<file path="src/rtl/wb_result_fifo_pkg.sv">
// Shared writeback definitions.
//   XLEN    : architectural data width of a result
//   PREG_W  : physical register tag width
//   wb_pkt_t: tag + data pair carried from an FU to the CDB
package wb_result_fifo_pkg;

  localparam int unsigned XLEN   = 32;
  localparam int unsigned PREG_W = 6;

  typedef struct packed {
    logic [PREG_W-1:0] tag;
    logic [XLEN-1:0]   data;
  } wb_pkt_t;

endpackage

</file>
<file path="src/rtl/wb_result_fifo.sv">
// Per-FU writeback buffer between one functional unit and the CDB arbiter.
// Completed results queue here in order; the oldest is held on wb_* until the
// arbiter grants it.
//
// Ports:
//   clk_i         clock
//   rst_i         asynchronous active-high reset
//   flush_i       discard all buffered results
//   push_valid_i  FU presents a result
//   push_ready_o  buffer can accept a result this cycle
//   push_tag_i    destination physical register (0 = x0, dropped)
//   push_data_i   result value
//   wb_valid_o    head entry requests the CDB
//   wb_tag_o      head entry tag (0 when empty)
//   wb_data_o     head entry data (0 when empty)
//   grant_i       arbiter selected this buffer
//   count_o       number of occupied entries
module wb_result_fifo
  import wb_result_fifo_pkg::*;
#(
  parameter int unsigned XLEN_P = XLEN,
  parameter int unsigned DEPTH  = 4
) (
  input  logic                       clk_i,
  input  logic                       rst_i,
  input  logic                       flush_i,
  input  logic                       push_valid_i,
  output logic                       push_ready_o,
  input  logic [PREG_W-1:0]          push_tag_i,
  input  logic [XLEN_P-1:0]          push_data_i,
  output logic                       wb_valid_o,
  output logic [PREG_W-1:0]          wb_tag_o,
  output logic [XLEN_P-1:0]          wb_data_o,
  input  logic                       grant_i,
  output logic [$clog2(DEPTH+1)-1:0] count_o
);

  localparam int unsigned PtrW = $clog2(DEPTH);
  localparam int unsigned CntW = $clog2(DEPTH + 1);

  logic [PtrW-1:0]   head_q, head_d;
  logic [PtrW-1:0]   tail_q, tail_d;
  logic [CntW-1:0]   count_q, count_d;
  logic [PREG_W-1:0] tag_mem  [DEPTH];
  logic [XLEN_P-1:0] data_mem [DEPTH];

  logic push_acc;
  logic do_store;
  logic do_pop;

  // Ready depends only on registered occupancy, keeping grant_i off this path.
  assign push_ready_o = (count_q < CntW'(DEPTH));
  assign wb_valid_o   = (count_q != '0);
  assign count_o      = count_q;

  assign push_acc = push_valid_i && push_ready_o;
  // x0 results complete the handshake but are never written back.
  assign do_store = push_acc && (push_tag_i != '0);
  assign do_pop   = grant_i && wb_valid_o;

  assign wb_tag_o  = wb_valid_o ? tag_mem[head_q]  : '0;
  assign wb_data_o = wb_valid_o ? data_mem[head_q] : '0;

  always_comb begin
    head_d  = head_q;
    tail_d  = tail_q;
    count_d = count_q;
    if (flush_i) begin
      head_d  = '0;
      tail_d  = '0;
      count_d = '0;
    end else begin
      if (do_store) tail_d = tail_q + PtrW'(1);
      if (do_pop)   head_d = head_q + PtrW'(1);
      count_d = count_q + CntW'(do_store) - CntW'(do_pop);
    end
  end

  always_ff @(posedge clk_i or posedge rst_i) begin
    if (rst_i) begin
      head_q  <= '0;
      tail_q  <= '0;
      count_q <= '0;
    end else begin
      head_q  <= head_d;
      tail_q  <= tail_d;
      count_q <= count_d;
    end
  end

  // Entry storage carries no reset; validity is tracked by count_q alone.
  always_ff @(posedge clk_i) begin
    if (do_store && !flush_i) begin
      tag_mem[tail_q]  <= push_tag_i;
      data_mem[tail_q] <= push_data_i;
    end
  end

endmodule

</file>
<file path="config.mk">
export PLATFORM = ihp-sg13g2
export DESIGN_NAME = wb_result_fifo
export DESIGN_NICKNAME = d
export VERILOG_FILES = /design/src/rtl/wb_result_fifo_pkg.sv /design/src/rtl/wb_result_fifo.sv
export SDC_FILE = /design/constraint.sdc
export NUM_CORES = 1
export LEC_CHECK = 0
export ABC_AREA = 1
export BUFFER_PORTS_ARGS = -buffer_cell sg13g2_buf_2
export CAP_MARGIN = 20
export CORE_UTILIZATION = 40
export DETAILED_ROUTE_END_ITERATION = 16
export PLACE_DENSITY = 0.56
export SLEW_MARGIN = 20
export SYNTH_ARGS = -nofsm -noshare
export SYNTH_HDL_FRONTEND = slang
export SYNTH_SLANG_ARGS = --single-unit
</file>
<file path="constraint.sdc">
create_clock -name clk_i -period 1.75 [get_ports clk_i]
set_input_delay 0 -clock clk_i [delete_from_list [all_inputs] [get_ports clk_i]]
set_output_delay 0 -clock clk_i [all_outputs]
set_load 0.05 [all_outputs]
</file>
Word level (Yosys, flattened, before mapping)

Memory sizes are Yosys's and may differ from the RTL's.
Cells that the tools add are included.

Bits in read-only memories: 0
Memories: 2
Bits in writable memories: 152
Latch bits: 0
Output and inout port bits: 43
Register bits after elaboration: 7
Word-level logic and storage cells: 28

Memories:

| memory   | words | bits a word | read ports | clocked after memory_dff | wr ports | line                 | text |
|---|---|---|---|---|---|---|---|
| data_mem | 4     | 32          | 1          | 0                        | 1        | wb_result_fifo.sv:45 | `logic [XLEN_P-1:0] data_mem [DEPTH];` |
| tag_mem  | 4     | 6           | 1          | 0                        | 1        | wb_result_fifo.sv:44 | `logic [PREG_W-1:0] tag_mem [DEPTH];` |

Add/subtract/negate cells: 4
Reductions and logical operators: 9
Magnitude comparators: 1
Divide/modulo/power cells: 0
Equality and inequality tests: 0
Bitwise operators: 0
Shift-type cells: 0
$mul: 0
Multiplexer cells: 9

Operators by type and width:

| kind                | number |
|---|---|
| $mux 32             | 1 |
| $mux 2              | 4 |
| $mux 6              | 1 |
| $reduce_bool 6->1   | 1 |
| $add 2x1->2 const B | 2 |
| $logic_and 1x1->1   | 4 |
| $reduce_bool 2->1   | 2 |
| $add 3x1->3         | 1 |
| $lt 3x3->1 const B  | 1 |
| $mux 3              | 1 |
| $reduce_bool 3->1   | 1 |
| $sub 3x1->3         | 1 |
| $mux 1              | 2 |
| $logic_not 1->1     | 1 |

Longest topological paths before layout

Gate-level depths: netlist (run 1).

Word-level depth: 6
Gate-level depth with buffers: 10

Worst setup path after synthesis (run 1)

Ideal clock, no wire load.

Path type: flip-flop to output port
From: reg count_q[2], in the netlist count_o[2]
To: out wb_data_o[11]
Stages on the path, launching flop included: 7
Arrival: 1354 ps
Buffers on the path: 2
Setup slack: 396 ps
Path through: dfrbpq_1 -> nor2_1 -> nand2_1 -> inv_1 -> buf_1 -> buf_1 -> a21oi_1

Cells in the longest elaborated chain, start to end: 2

RTL lines:

| element                  | line                 | text |
|---|---|---|
| start: declaration       | wb_result_fifo.sv:43 | `logic [CntW-1:0] count_q, count_d;` |
| start signal: assignment | wb_result_fifo.sv:87 | `count_q <= count_d;` |
| $reduce_bool 3->1        | wb_result_fifo.sv:53 | `assign wb_valid_o = (count_q != '0);` |
| net wb_valid_o           | wb_result_fifo.sv:31 | `output logic wb_valid_o,` |
| $mux 32                  | wb_result_fifo.sv:62 | `assign wb_data_o = wb_valid_o ? data_mem[head_q] : '0;` |
| end: declaration         | wb_result_fifo.sv:33 | `output logic [XLEN_P-1:0] wb_data_o,` |

The timed path passes the listed nets, and every way through them passes these cells.

Worst setup path after layout (run 1)

From: reg head_q[0]
To: out wb_data_o[26]

Cells in the longest elaborated chain, start to end: 2

RTL lines:

| element                  | line                 | text |
|---|---|---|
| start: declaration       | wb_result_fifo.sv:41 | `logic [PtrW-1:0] head_q, head_d;` |
| start signal: assignment | wb_result_fifo.sv:81 | `head_q <= '0;` |
| start signal: assignment | wb_result_fifo.sv:85 | `head_q <= head_d;` |
| $mem_v2 4x32             | n/a                  |  |
| $mux 32                  | wb_result_fifo.sv:62 |  |

Every way passes these cells.

==> flow_summary_export.csv, run 1 <==
group,metric,value,unit
placed_design,port_buffers,85,
synthesis,ys_seq_area_frac,0.5641,
sta,min_period_over_period,0.8930,
synthesis,avgSynthCellArea,15.65,um2
finish,antennaDiodeCount,0,
synthesis,synth_warnings,1,
finish,fill_cells,1922,
cts,cts.sinks,159,
synthesis,yosys-top-cells-count,"o21ai_1, nand2_1, dfrbpq_1, inv_1, a21oi_1",
drt,postRouteAntennaNets,0,
finish,drive_above_1_share,0.1284,
setup_path,arrival,1560,ps
status,status,"complete, but fails checks",
synthesis,syn-cell-area,13810,um2
cts,postCtsSetupBuffers,0,
sta,slew-limit-headroom,0.8997,
die,die_w,220.8,um
placed_design,place.gp.congestion,0.5022,
die,initial_core_util,0.4107,
pwr,power.ir.vdd_worst,11150,uV
synthesis,synthMuxAreaShare,0,
sta,holdWs,155.8,ps
finish,nNetsFinal,1290,
die,taps,0,
drt,drc,0,
sta,worst_clock_skew,3.465,ps
sta,rsz0062_at_grt,"no",
global_route,grt_overflow_total,0,
cts,path_clk_slew,30,ps
synthesis,ys_ff_latch,159,
setup_path,endpoint_kind,"primary output",
die,ios,86,
setup_path,worstSetupPathType,"reg -> out",
sta,maxSlewViolCount,0,
cts,clock_path_buffers,3,
global_route,grt_pass1_wl,41380,um
finish,area_growth,30.58,%
drt,dr.pass1.iters,4,
sta,setup_violations,0,
synthesis,synth.top_cell.area_share,0.5641,
setup_path,cp_max_fo,8,
setup_path,r2r_end,"data_mem[2][19]",
synthesis,ys_types,19,
synthesis,synth_xor_area_frac,0,
setup_path,required,1750,ps
die,core_area,33620,um2
setup_path,startpoint_type,"flip-flop",
sta,tightest_slew,251.5,ps
synthesis,synth_top_flop_cell,"dfrbpq_1",
worst_hold_path,hold_path_end,"head_q[0]",
worst_hold_path,min_delay_path_depth,3,
worst_hold_path,hold_start,"flush_i",
drt,wire_per_inst,20.76,um
synthesis,synth_area_leaders,"dfrbpq_1, o21ai_1, nand2_1",
sta,fmax,639.9,MHz
sta,hold_viol_final,0,
synthesis,synth_comb_area_leader,"compound AO/OA/AOI/OAI gates",
drt,drt_iter0_markers,211,
job,maxCapViolCount,0,
setup_path,rrSetupSlack,390,ps
synthesis,synth_largest_area_cell,"dfrbpq_1",
pwr,p_leak,1.084,uW
sta,finalSetupTns,0,ps
die,die_h,220.8,um
drt,via_per_inst,5.141,
die,fp.dieArea,48750,um2
global_route,grt_pass1_vias,6693,
global_route,gr-usage-all-layers,0.07243,
setup_path,reg2reg_from,"count_o[2]",
setup_path,worstRegToRegCells,7,
cts,cts_tree,"built",
synthesis,syn_inst,882,
synthesis,synthMostInstantiatedCell,"o21ai_1",
worst_hold_path,hold_path_class,"in -> reg",
cts,insertion_delay,370,ps
synthesis,synth_simple_gate_area_frac,0.1748,
sta,drv_fanout,1,
pwr,power_density,808.0,nW/um2
cts,htree_levels,5,
drt,vias,6406,
status,violations,"max-fanout violations",
pwr,finalPower,14570,uW
placed_design,dp_hpwl,19650,um
global_route,antenna_found_initial,0,
die,rows,48,
sta,fin_crit,1563,ps
placed_design,dpl_cell_area,15810,um2
finish,design_area,18030,um2
drt,drt-total-wl,25870,um
cts,ctsRootBufferMaster,"buf_8",
cts,cts_made_buffers,49,
global_route,grt_max_degree,17,
synthesis,synth-compound-area-share,0.1794,
[per-layer routing]
metal   vias to the layer above  track usage  wire length (um)
Metal1                     3587            -                 -
Metal2                     2780       0.1638             13400
Metal3                       39       0.1287             12310
Metal4                        0            0               162
Metal5                        -            0                 0
[repair_timing]
item / CTS / global route
endpoints found under the hold margin: 166 / 0
endpoints found under the setup margin: 2 / 5
gates resized for setup: 1 / 2
hold buffers: 43 / 0
[per-stage QoR]
stage,instances,worst slack (ps),util
floorplan,1033,396.0,-
global placement,1153,397.0,0.4703
detailed placement,1153,391.7,0.4703
CTS,1246,99.90,0.5362
global route,1246,4.705,0.5363
finish,1246,187.3,0.5363
[worst max path at each step]
stage | cells past startpoint | startpoint | endpoint
2_1_floorplan | 6 | count_o[2] | wb_data_o[11]
3_3_place_gp | 8 | head_q[0] | wb_data_o[26]
3_5_place_dp | 8 | head_q[0] | wb_data_o[26]
4_1_cts | 8 | head_q[0] | wb_data_o[26]
5_1_grt | 8 | head_q[0] | wb_data_o[26]
6_report | 8 | head_q[0] | wb_data_o[26]
[kinds of logic after synthesis]
| group | Yosys count |
|---|---|
| compound gates | 273 |
| buf+inv | 151 |
| flops | 159 |
| other cells | 1 |
| simple gates | 298 |
[cell type report]
type                            instances  area (um2)  share of cell area
Sequential cell                       159        7789              0.4320
Multi-Input combinational cell        571        4890              0.2712
Timing Repair Buffer                  226        2253              0.1250
Clock buffer                           49        1504             0.08343
Tie cell                              152        1103             0.06119
Inverter                               88       484.4             0.02687
Clock inverter                          1       5.443           0.0003019
[flip-flops by register name, summed over array words and instances (netlist names)]
signal,count
tail_q,2
head_q,2
count_o,3
tag_mem,24
data_mem,128
[critical path, cell delays in order (launching register included)]
cell and delay (ps):
dfrbpq_1 300, inv_4 110, buf_4 120, buf_1 90
buf_1 140, a21oi_1 120, o21ai_1 70, a21oi_1 80
buf_2 170
[where the power goes]
| group | internal, uW | switching [uW] |
|---|---|---|
| Clock | 2710 | 1210 |
| Combinational | 1270 | 2160 |
| Sequential | 6790 | 431 |
[layout by cell type (no fill, tap or decap), types with 2 or more instances in the layout]
master           n
dfrbpq_1       159
nor2_1           9
o21ai_1        194
nand3_1         43
inv_1           88
nand2b_1        76
dlygate4sd3_1   43
buf_2          102
tiehi          152
nand2_2          2
buf_16          16
buf_4            3
nand2_1        160
buf_8           34
buf_1           77
a21oi_1         79
nor3_1           4
Power figures use the tool's default switching activity.
==> run 2, diff against run 1 <==
--- a/config.mk
+++ b/config.mk
@@ -8,6 +8,7 @@
 export ABC_AREA = 1
 export BUFFER_PORTS_ARGS = -buffer_cell sg13g2_buf_2
 export CAP_MARGIN = 20
+export CORE_MARGIN = 24
 export CORE_UTILIZATION = 40
 export DETAILED_ROUTE_END_ITERATION = 16
 export PLACE_DENSITY = 0.56
==> constraint.sdc (replaced) <==
create_clock -name clk_i -period 1.8 [get_ports clk_i]
set_input_delay 0 -clock clk_i [delete_from_list [all_inputs] [get_ports clk_i]]
set_output_delay 0 -clock clk_i [all_outputs]
set_load 0.05 [all_outputs]
==> run 2 against run 1 <==
  * The flow still finishes with violations (max-fanout violations)
  * Sequential power fell by 3%
  * Hold slack got worse by 3.4 ps
  * Die area rose by 12%
  * Highest routed layer unchanged
==> flow_summary_export.csv, run 2 (same netlist as run 1, synthesis figures left out) <==
group,metric,value,unit
placed_design,dpl_cell_area,15890,um2
cts,htree_levels,5,
global_route,grtUsagemetal2,0.1509,
die,die_h,233.8,um
status,violations,"max-fanout violations",
pwr,power_density,786.1,nW/um2
die,ios,86,
status,status,"complete, but fails checks",
pwr,p_int,10510,uW
cts,path_clk_slew,20,ps
drt,route.metal4.wl,168,um
placed_design,dp_hpwl,20070,um
setup_path,crit_top_cell,"buf_1",
job,maxCapViolCount,0,
pwr,power.ir.vdd_worst,23270,uV
finish,fill_cells,2000,
setup_path,arrival,1590,ps
global_route,grt_use_metal4,0,
drt,via_per_inst,5.119,
finish,layout_commonest_cell,"o21ai_1",
setup_path,max_stage_delay,290,ps
die,rows,48,
pwr,pwr-share-comb,0.238,
pwr,p_sw_frac,0.2614,
global_route,grt_overflow_total,0,
cts,cts.sinks,159,
finish,regMostFlops,"data_mem",
die,die_w,233.8,um
setup_path,startpoint_type,"flip-flop",
worst_hold_path,hold_start,"flush_i",
cts,cts_made_buffers,49,
die,initial_core_util,0.4097,
drt,vias,6434,
sta,slew-limit-headroom,0.8977,
global_route,gr-usage-all-layers,0.06601,
setup_path,rrSetupSlack,300,ps
die,taps,0,
setup_path,cp_max_fo,8,
sta,tightest_slew,256.6,ps
cts,insertion_delay,370,ps
global_route,grt_max_degree,17,
sta,maxSlewViolCount,0,
worst_hold_path,hold_path_class,"in -> reg",
drt,drt_iter0_markers,173,
cts,cts_tree,"built",
die,core_area,33700,um2
sta,worst_clock_skew,3.610,ps
global_route,grt_pass1_vias,6871,
sta,rsz0062_at_grt,"no",
setup_path,endpoint_kind,"primary output",
finish,largest_reg_flops,128,
pwr,clkPwrFrac,0.268,
global_route,top_usage_layer,"Metal2",
finish,design_area,18100,um2
sta,fin_crit,1589,ps
worst_hold_path,min_delay_path_depth,3,
cts,ctsRootBufferMaster,"buf_8",
die,fp.dieArea,54660,um2
setup_path,worstSetupPathType,"reg -> out",
sta,drv_fanout,1,
cts,clock_path_buffers,3,
global_route,grt_pass1_wl,42480,um
drt,drt-total-wl,26690,um
finish,antennaDiodeCount,0,
setup_path,reg2reg_from,"head_q[0]",
global_route,antenna_found_initial,0,
drt,dr.pass1.iters,4,
placed_design,place.gp.congestion,0.4998,
placed_design,port_buffers,85,
drt,wl_metal2,14050,um
sta,setup_violations,0,
drt,wire_per_inst,21.23,um
sta,fmax,629.3,MHz
worst_hold_path,hold_path_end,"head_q[0]",
setup_path,cpMaxStageDelayCell,"dfrbpq_1",
global_route,grtUsagemetal3,0.1163,
finish,nNetsFinal,1301,
sta,hold_viol_final,0,
finish,mostFrequentLayoutCells,"o21ai_1, nand2_1, dfrbpq_1, tiehi, buf_1",
pwr,seq_power_share,0.494,
drt,postRouteAntennaNets,0,
setup_path,required,1800,ps
setup_path,worstPathCellList,"buf_1 > buf_1 > buf_1 > nand2b_1 > nand3_1 > a21oi_1 > buf_2",
pwr,p_leak,1.069,uW
sta,finalSetupTns,0,ps
sta,min_period_over_period,0.8828,
drt,wl_metal3,12470,um
setup_path,r2r_end,"head_q[1]",
drt,drc,0,
setup_path,worstRegToRegCells,7,
finish,area_growth,31.08,%
finish,drive_above_1_share,0.1185,
pwr,power.switching,3719,uW
==> run 2: cell count changes in the layout (fill, tap and decap cells not counted) <==
cell / previous run / this run
buf_1: 77 / 99
buf_2: 102 / 92
buf_4: 3 / 0
buf_8: 34 / 36
inv_2: 0 / 1
inv_4: 1 / 0
==> run 2: worst max-delay path, delay by kind of cell (launching register included) <==
family	cells	cell delay (ps)
flops	1	290
compound gates	1	90
simple gates	2	130
buf+inv	4	720
==> run 2: repair_timing <==
| action | in CTS | in global routing |
|---|---|---|
| setup buffers | 0 | 0 |
| endpoints found under the hold margin | 166 | 0 |
| endpoints found under the setup margin | 0 | 8 |
| gates resized for setup | 0 | 1 |
| hold buffers | 43 | 0 |
==> run 2: worst max-delay path by stage <==
| stage | depth (start not counted) | startpoint | end | slack, ps |
|---|---|---|---|---|
| after floorplan | 6 | count_o[2] | wb_data_o[11] | 450 |
| after global placement | 7 | count_o[2] | data_mem[0][27] | 490 |
| after detailed placement | 7 | count_o[2] | data_mem[1][10] | 440 |
| after CTS | 7 | head_q[0] | wb_data_o[12] | 110 |
| after global routing | 7 | head_q[0] | wb_data_o[16] | 20 |
| final | 7 | head_q[0] | wb_data_o[16] | 210 |
==> run 2: through the flow <==
stage	setup slack [ps]	hold WS [ps]	utilization	total power, uW	std cells
final	210.9	152.4	0.5370	14230	1257
after global routing	24.47	137.6	0.5370	14950	1257
after CTS	110.4	126.1	0.5369	14350	1257
after detailed placement	440.3	158.4	0.4713	10440	1164
after global placement	487.0	154.3	0.4713	10400	1164
after floorplan	446.0	58.72	-	9362	1033
==> run 2: final cells by class <==
| class | count | area [um2] | area share |
|---|---|---|---|
| Clock buffer | 49 | 1504 | 0.08311 |
| Clock inverter | 1 | 5.443 | 0.0003008 |
| Inverter | 88 | 480.8 | 0.02657 |
| Multi-Input combinational cell | 571 | 4890 | 0.2702 |
| Sequential cell | 159 | 7789 | 0.4304 |
| Tie cell | 152 | 1103 | 0.06095 |
| Timing Repair Buffer | 237 | 2326 | 0.1285 |
==> run 2: routing by layer <==
layer	up-vias	share of wire
Metal3	26	0.47
Metal4	0	0.0063
Metal5	-	0
Metal2	2791	0.53
Metal1	3617	-
==> run 2: power groups by stage <==
| stage | Clock, uW | Sequential [uW] | Combinational (uW) |
|---|---|---|---|
| 6_report | 3820 | 7020 | 3390 |
| 5_1_grt | 4030 | 7130 | 3790 |
| 4_1_cts | 3870 | 7040 | 3450 |
| 3_5_place_dp | 0 | 7070 | 3370 |
| 3_3_place_gp | 0 | 7060 | 3330 |
| 2_1_floorplan | 0 | 6950 | 2410 |
==> run 3, diff against run 2 <==
--- a/config.mk
+++ b/config.mk
@@ -8,9 +8,11 @@
 export ABC_AREA = 1
 export BUFFER_PORTS_ARGS = -buffer_cell sg13g2_buf_2
 export CAP_MARGIN = 20
+export CORE_ASPECT_RATIO = 0.5
 export CORE_MARGIN = 24
 export CORE_UTILIZATION = 40
 export DETAILED_ROUTE_END_ITERATION = 16
+export HOLD_SLACK_MARGIN = 0.08
 export PLACE_DENSITY = 0.56
 export SLEW_MARGIN = 20
 export SYNTH_ARGS = -nofsm -noshare
==> run 3 against run 2 <==
  * The flow still finishes with violations (max-fanout violations)
  * Power down 0.41%
  * Critical path depth increased by 4
  * Non-clock buffer count decreased by 4
  * Critical endpoint is now count_o[2]
  * Sequential power about the same
  * Sequential share of layout area about the same
  * Clock power about the same
  * Design area about the same
  * Cell count decreased by 0.32%
  * Hold slack about the same
  * Combinational power down 1%
  * Count of clock-buffer cells in the layout unchanged
==> flow_summary_export.csv, run 3 (same netlist as run 1, synthesis figures left out) <==
group,metric,value,unit
drt,drt_iter0_markers,258,
drt,vias,6498,
finish,layout_commonest_cell,"o21ai_1",
setup_path,critPathBufInv,4,
global_route,grt_pass1_vias,6657,
setup_path,critPathTopFamily,"buffers and inverters",
pwr,p_leak,1.089,uW
finish,register_area,7789,um2
drt,via_per_inst,5.186,
setup_path,reg2reg_from,"count_o[2]",
sta,setup_ws,111.4,ps
finish,largest_reg_flops,128,
sta,slew-limit-headroom,0.9077,
setup_path,worstSetupPathType,"in -> reg",
status,status,"complete, but fails checks",
finish,post-route-util,0.5364,
setup_path,worstRegToRegCells,9,
sta,tightest_slew,231.5,ps
cts,cts_made_buffers,49,
die,die_w,310.8,um
worst_hold_path,hold_path_class,"in -> reg",
sta,rsz0062_at_grt,"no",
die,die_h,179.4,um
cts,cts_tree,"built",
cts,postCtsSetupBuffers,0,
sta,maxSlewViolCount,0,
job,maxCapViolCount,0,
pwr,power_density,782.8,nW/um2
setup_path,r2r_end,"data_mem[3][15]",
setup_path,endpoint_kind,"flip-flop",
setup_path,path_depth,11,
placed_design,port_buffers,85,
die,ios,86,
cts,path_clk_slew,30,ps
global_route,antenna_found_initial,0,
global_route,grt_max_degree,17,
setup_path,startpoint_type,"input port",
sta,finalSetupTns,0,ps
finish,antennaDiodeCount,0,
setup_path,cpMaxStageDelayCell,"dlygate4sd3_1",
placed_design,dp_hpwl,20130,um
cts,insertion_delay,370,ps
global_route,grt_pass1_wl,42340,um
global_route,gr-usage-all-layers,0.06374,
drt,wl_metal3,11040,um
drt,route.metal4.wl,433,um
finish,nNetsFinal,1297,
cts,clock_path_buffers,3,
sta,drv_fanout,1,
finish,fill_cells,1929,
drt,drc,0,
setup_path,endpoint,"count_o[2]",
setup_path,required,2040,ps
sta,hold_viol_final,0,
setup_path,arrival,1930,ps
drt,postRouteAntennaNets,0,
setup_path,cp_max_fo,4,
sta,min_period_over_period,0.9381,
sta,setup_violations,0,
drt,drt-total-wl,26900,um
finish,mostFrequentLayoutCells,"o21ai_1, nand2_1, dfrbpq_1, tiehi, buf_1",
drt,wire_per_inst,21.47,um
sta,fin_crit,1689,ps
die,taps,0,
setup_path,rrSetupSlack,490,ps
finish,regMostFlops,"data_mem",
die,fp.dieArea,55740,um2
setup_path,max_stage_delay,420,ps
finish,area_growth,31.09,%
setup_path,worstPathCellList,"dlygate4sd3_1 > buf_2 > nor2_1 > dlygate4sd3_1 > nand3_1 > dlygate4sd3_1 > nand2_1 > nand2_1 > a21oi_1 > nand2_1 > a21oi_1",
global_route,grt_overflow_total,0,
placed_design,place_ws,481.6,ps
finish,drive_above_1_share,0.1197,
sta,worst_clock_skew,6.711,ps
placed_design,place.gp.congestion,0.4817,
die,core_area,33740,um2
cts,cts.sinks,159,
setup_path,cp-startpoint,"push_tag_i[1]",
die,rows,34,
die,initial_core_util,0.4092,
drt,dr.pass1.iters,4,
sta,fmax,592.2,MHz
status,violations,"max-fanout violations",
drt,wl_metal2,15420,um
cts,htree_levels,5,
finish,multi_input_area,4890,um2
cts,ctsRootBufferMaster,"buf_8",
pwr,power.ir.vdd_worst,14280,uV
-- run 3: worst reg2reg max path: cells and delay by family, from the launching register on --
kind,cells,stage delay [ps]
AOI/OAI and AO/OA,1,50
buffers and inverters,4,480
and+or+nand+nor,4,440
DFF,1,220
-- run 3: per-layer routing --
layer / vias up / track usage / share of wire
Metal5: - / 0 / 0.00026
Metal4: 2 / 0 / 0.016
Metal3: 73 / 0.09883 / 0.41
Metal2: 2834 / 0.1642 / 0.57
Metal1: 3589 / - / -
-- run 3: metrics by stage --
step / cell area, um2 / hold WS, ps / total power [uW] / std cells
detailed placement: 15850 / 154.9 / 10360 / 1158
CTS: 18100 / 121.0 / 14290 / 1253
global placement: 15850 / 155.6 / 10300 / 1158
floorplan: 14900 / 58.72 / 9362 / 1033
finish: 18100 / 152.2 / 14170 / 1253
global route: 18100 / 114.1 / 14880 / 1253
-- run 3: report_power, final --
part	internal (uW)	total (uW)	switching, uW
Combinational	1230	3340	2110
Clock	2630	3820	1180
Sequential	6600	7010	411
Total	10500	14200	3710
-- run 3: repair_timing --
item	4_1_cts	5_1_grt
endpoints found under the setup margin	0	4
resized for setup	0	1
endpoints found under the hold margin	166	0
hold buffers	45	0
-- run 3: worst min path at each step --
stage | slack (ps) | to | cells past startpoint | from
after CTS | 120 | head_q[1] | 3 | flush_i
after global placement | 160 | head_q[0] | 2 | flush_i
final | 150 | count_o[0] | 3 | flush_i
after detailed placement | 150 | head_q[0] | 2 | flush_i
after global routing | 110 | head_q[1] | 3 | flush_i
after floorplan | 60 | count_o[0] | 1 | flush_i
-- run 3: cell type report --
cell class                 count  share of cell area
clock inverter                 1           0.0003007
clock buffer                  49             0.08310
inverter                      88             0.02656
multi-input combinational    571              0.2701
sequential                   159              0.4303
timing repair buffer         233              0.1286
tie                          152             0.06095
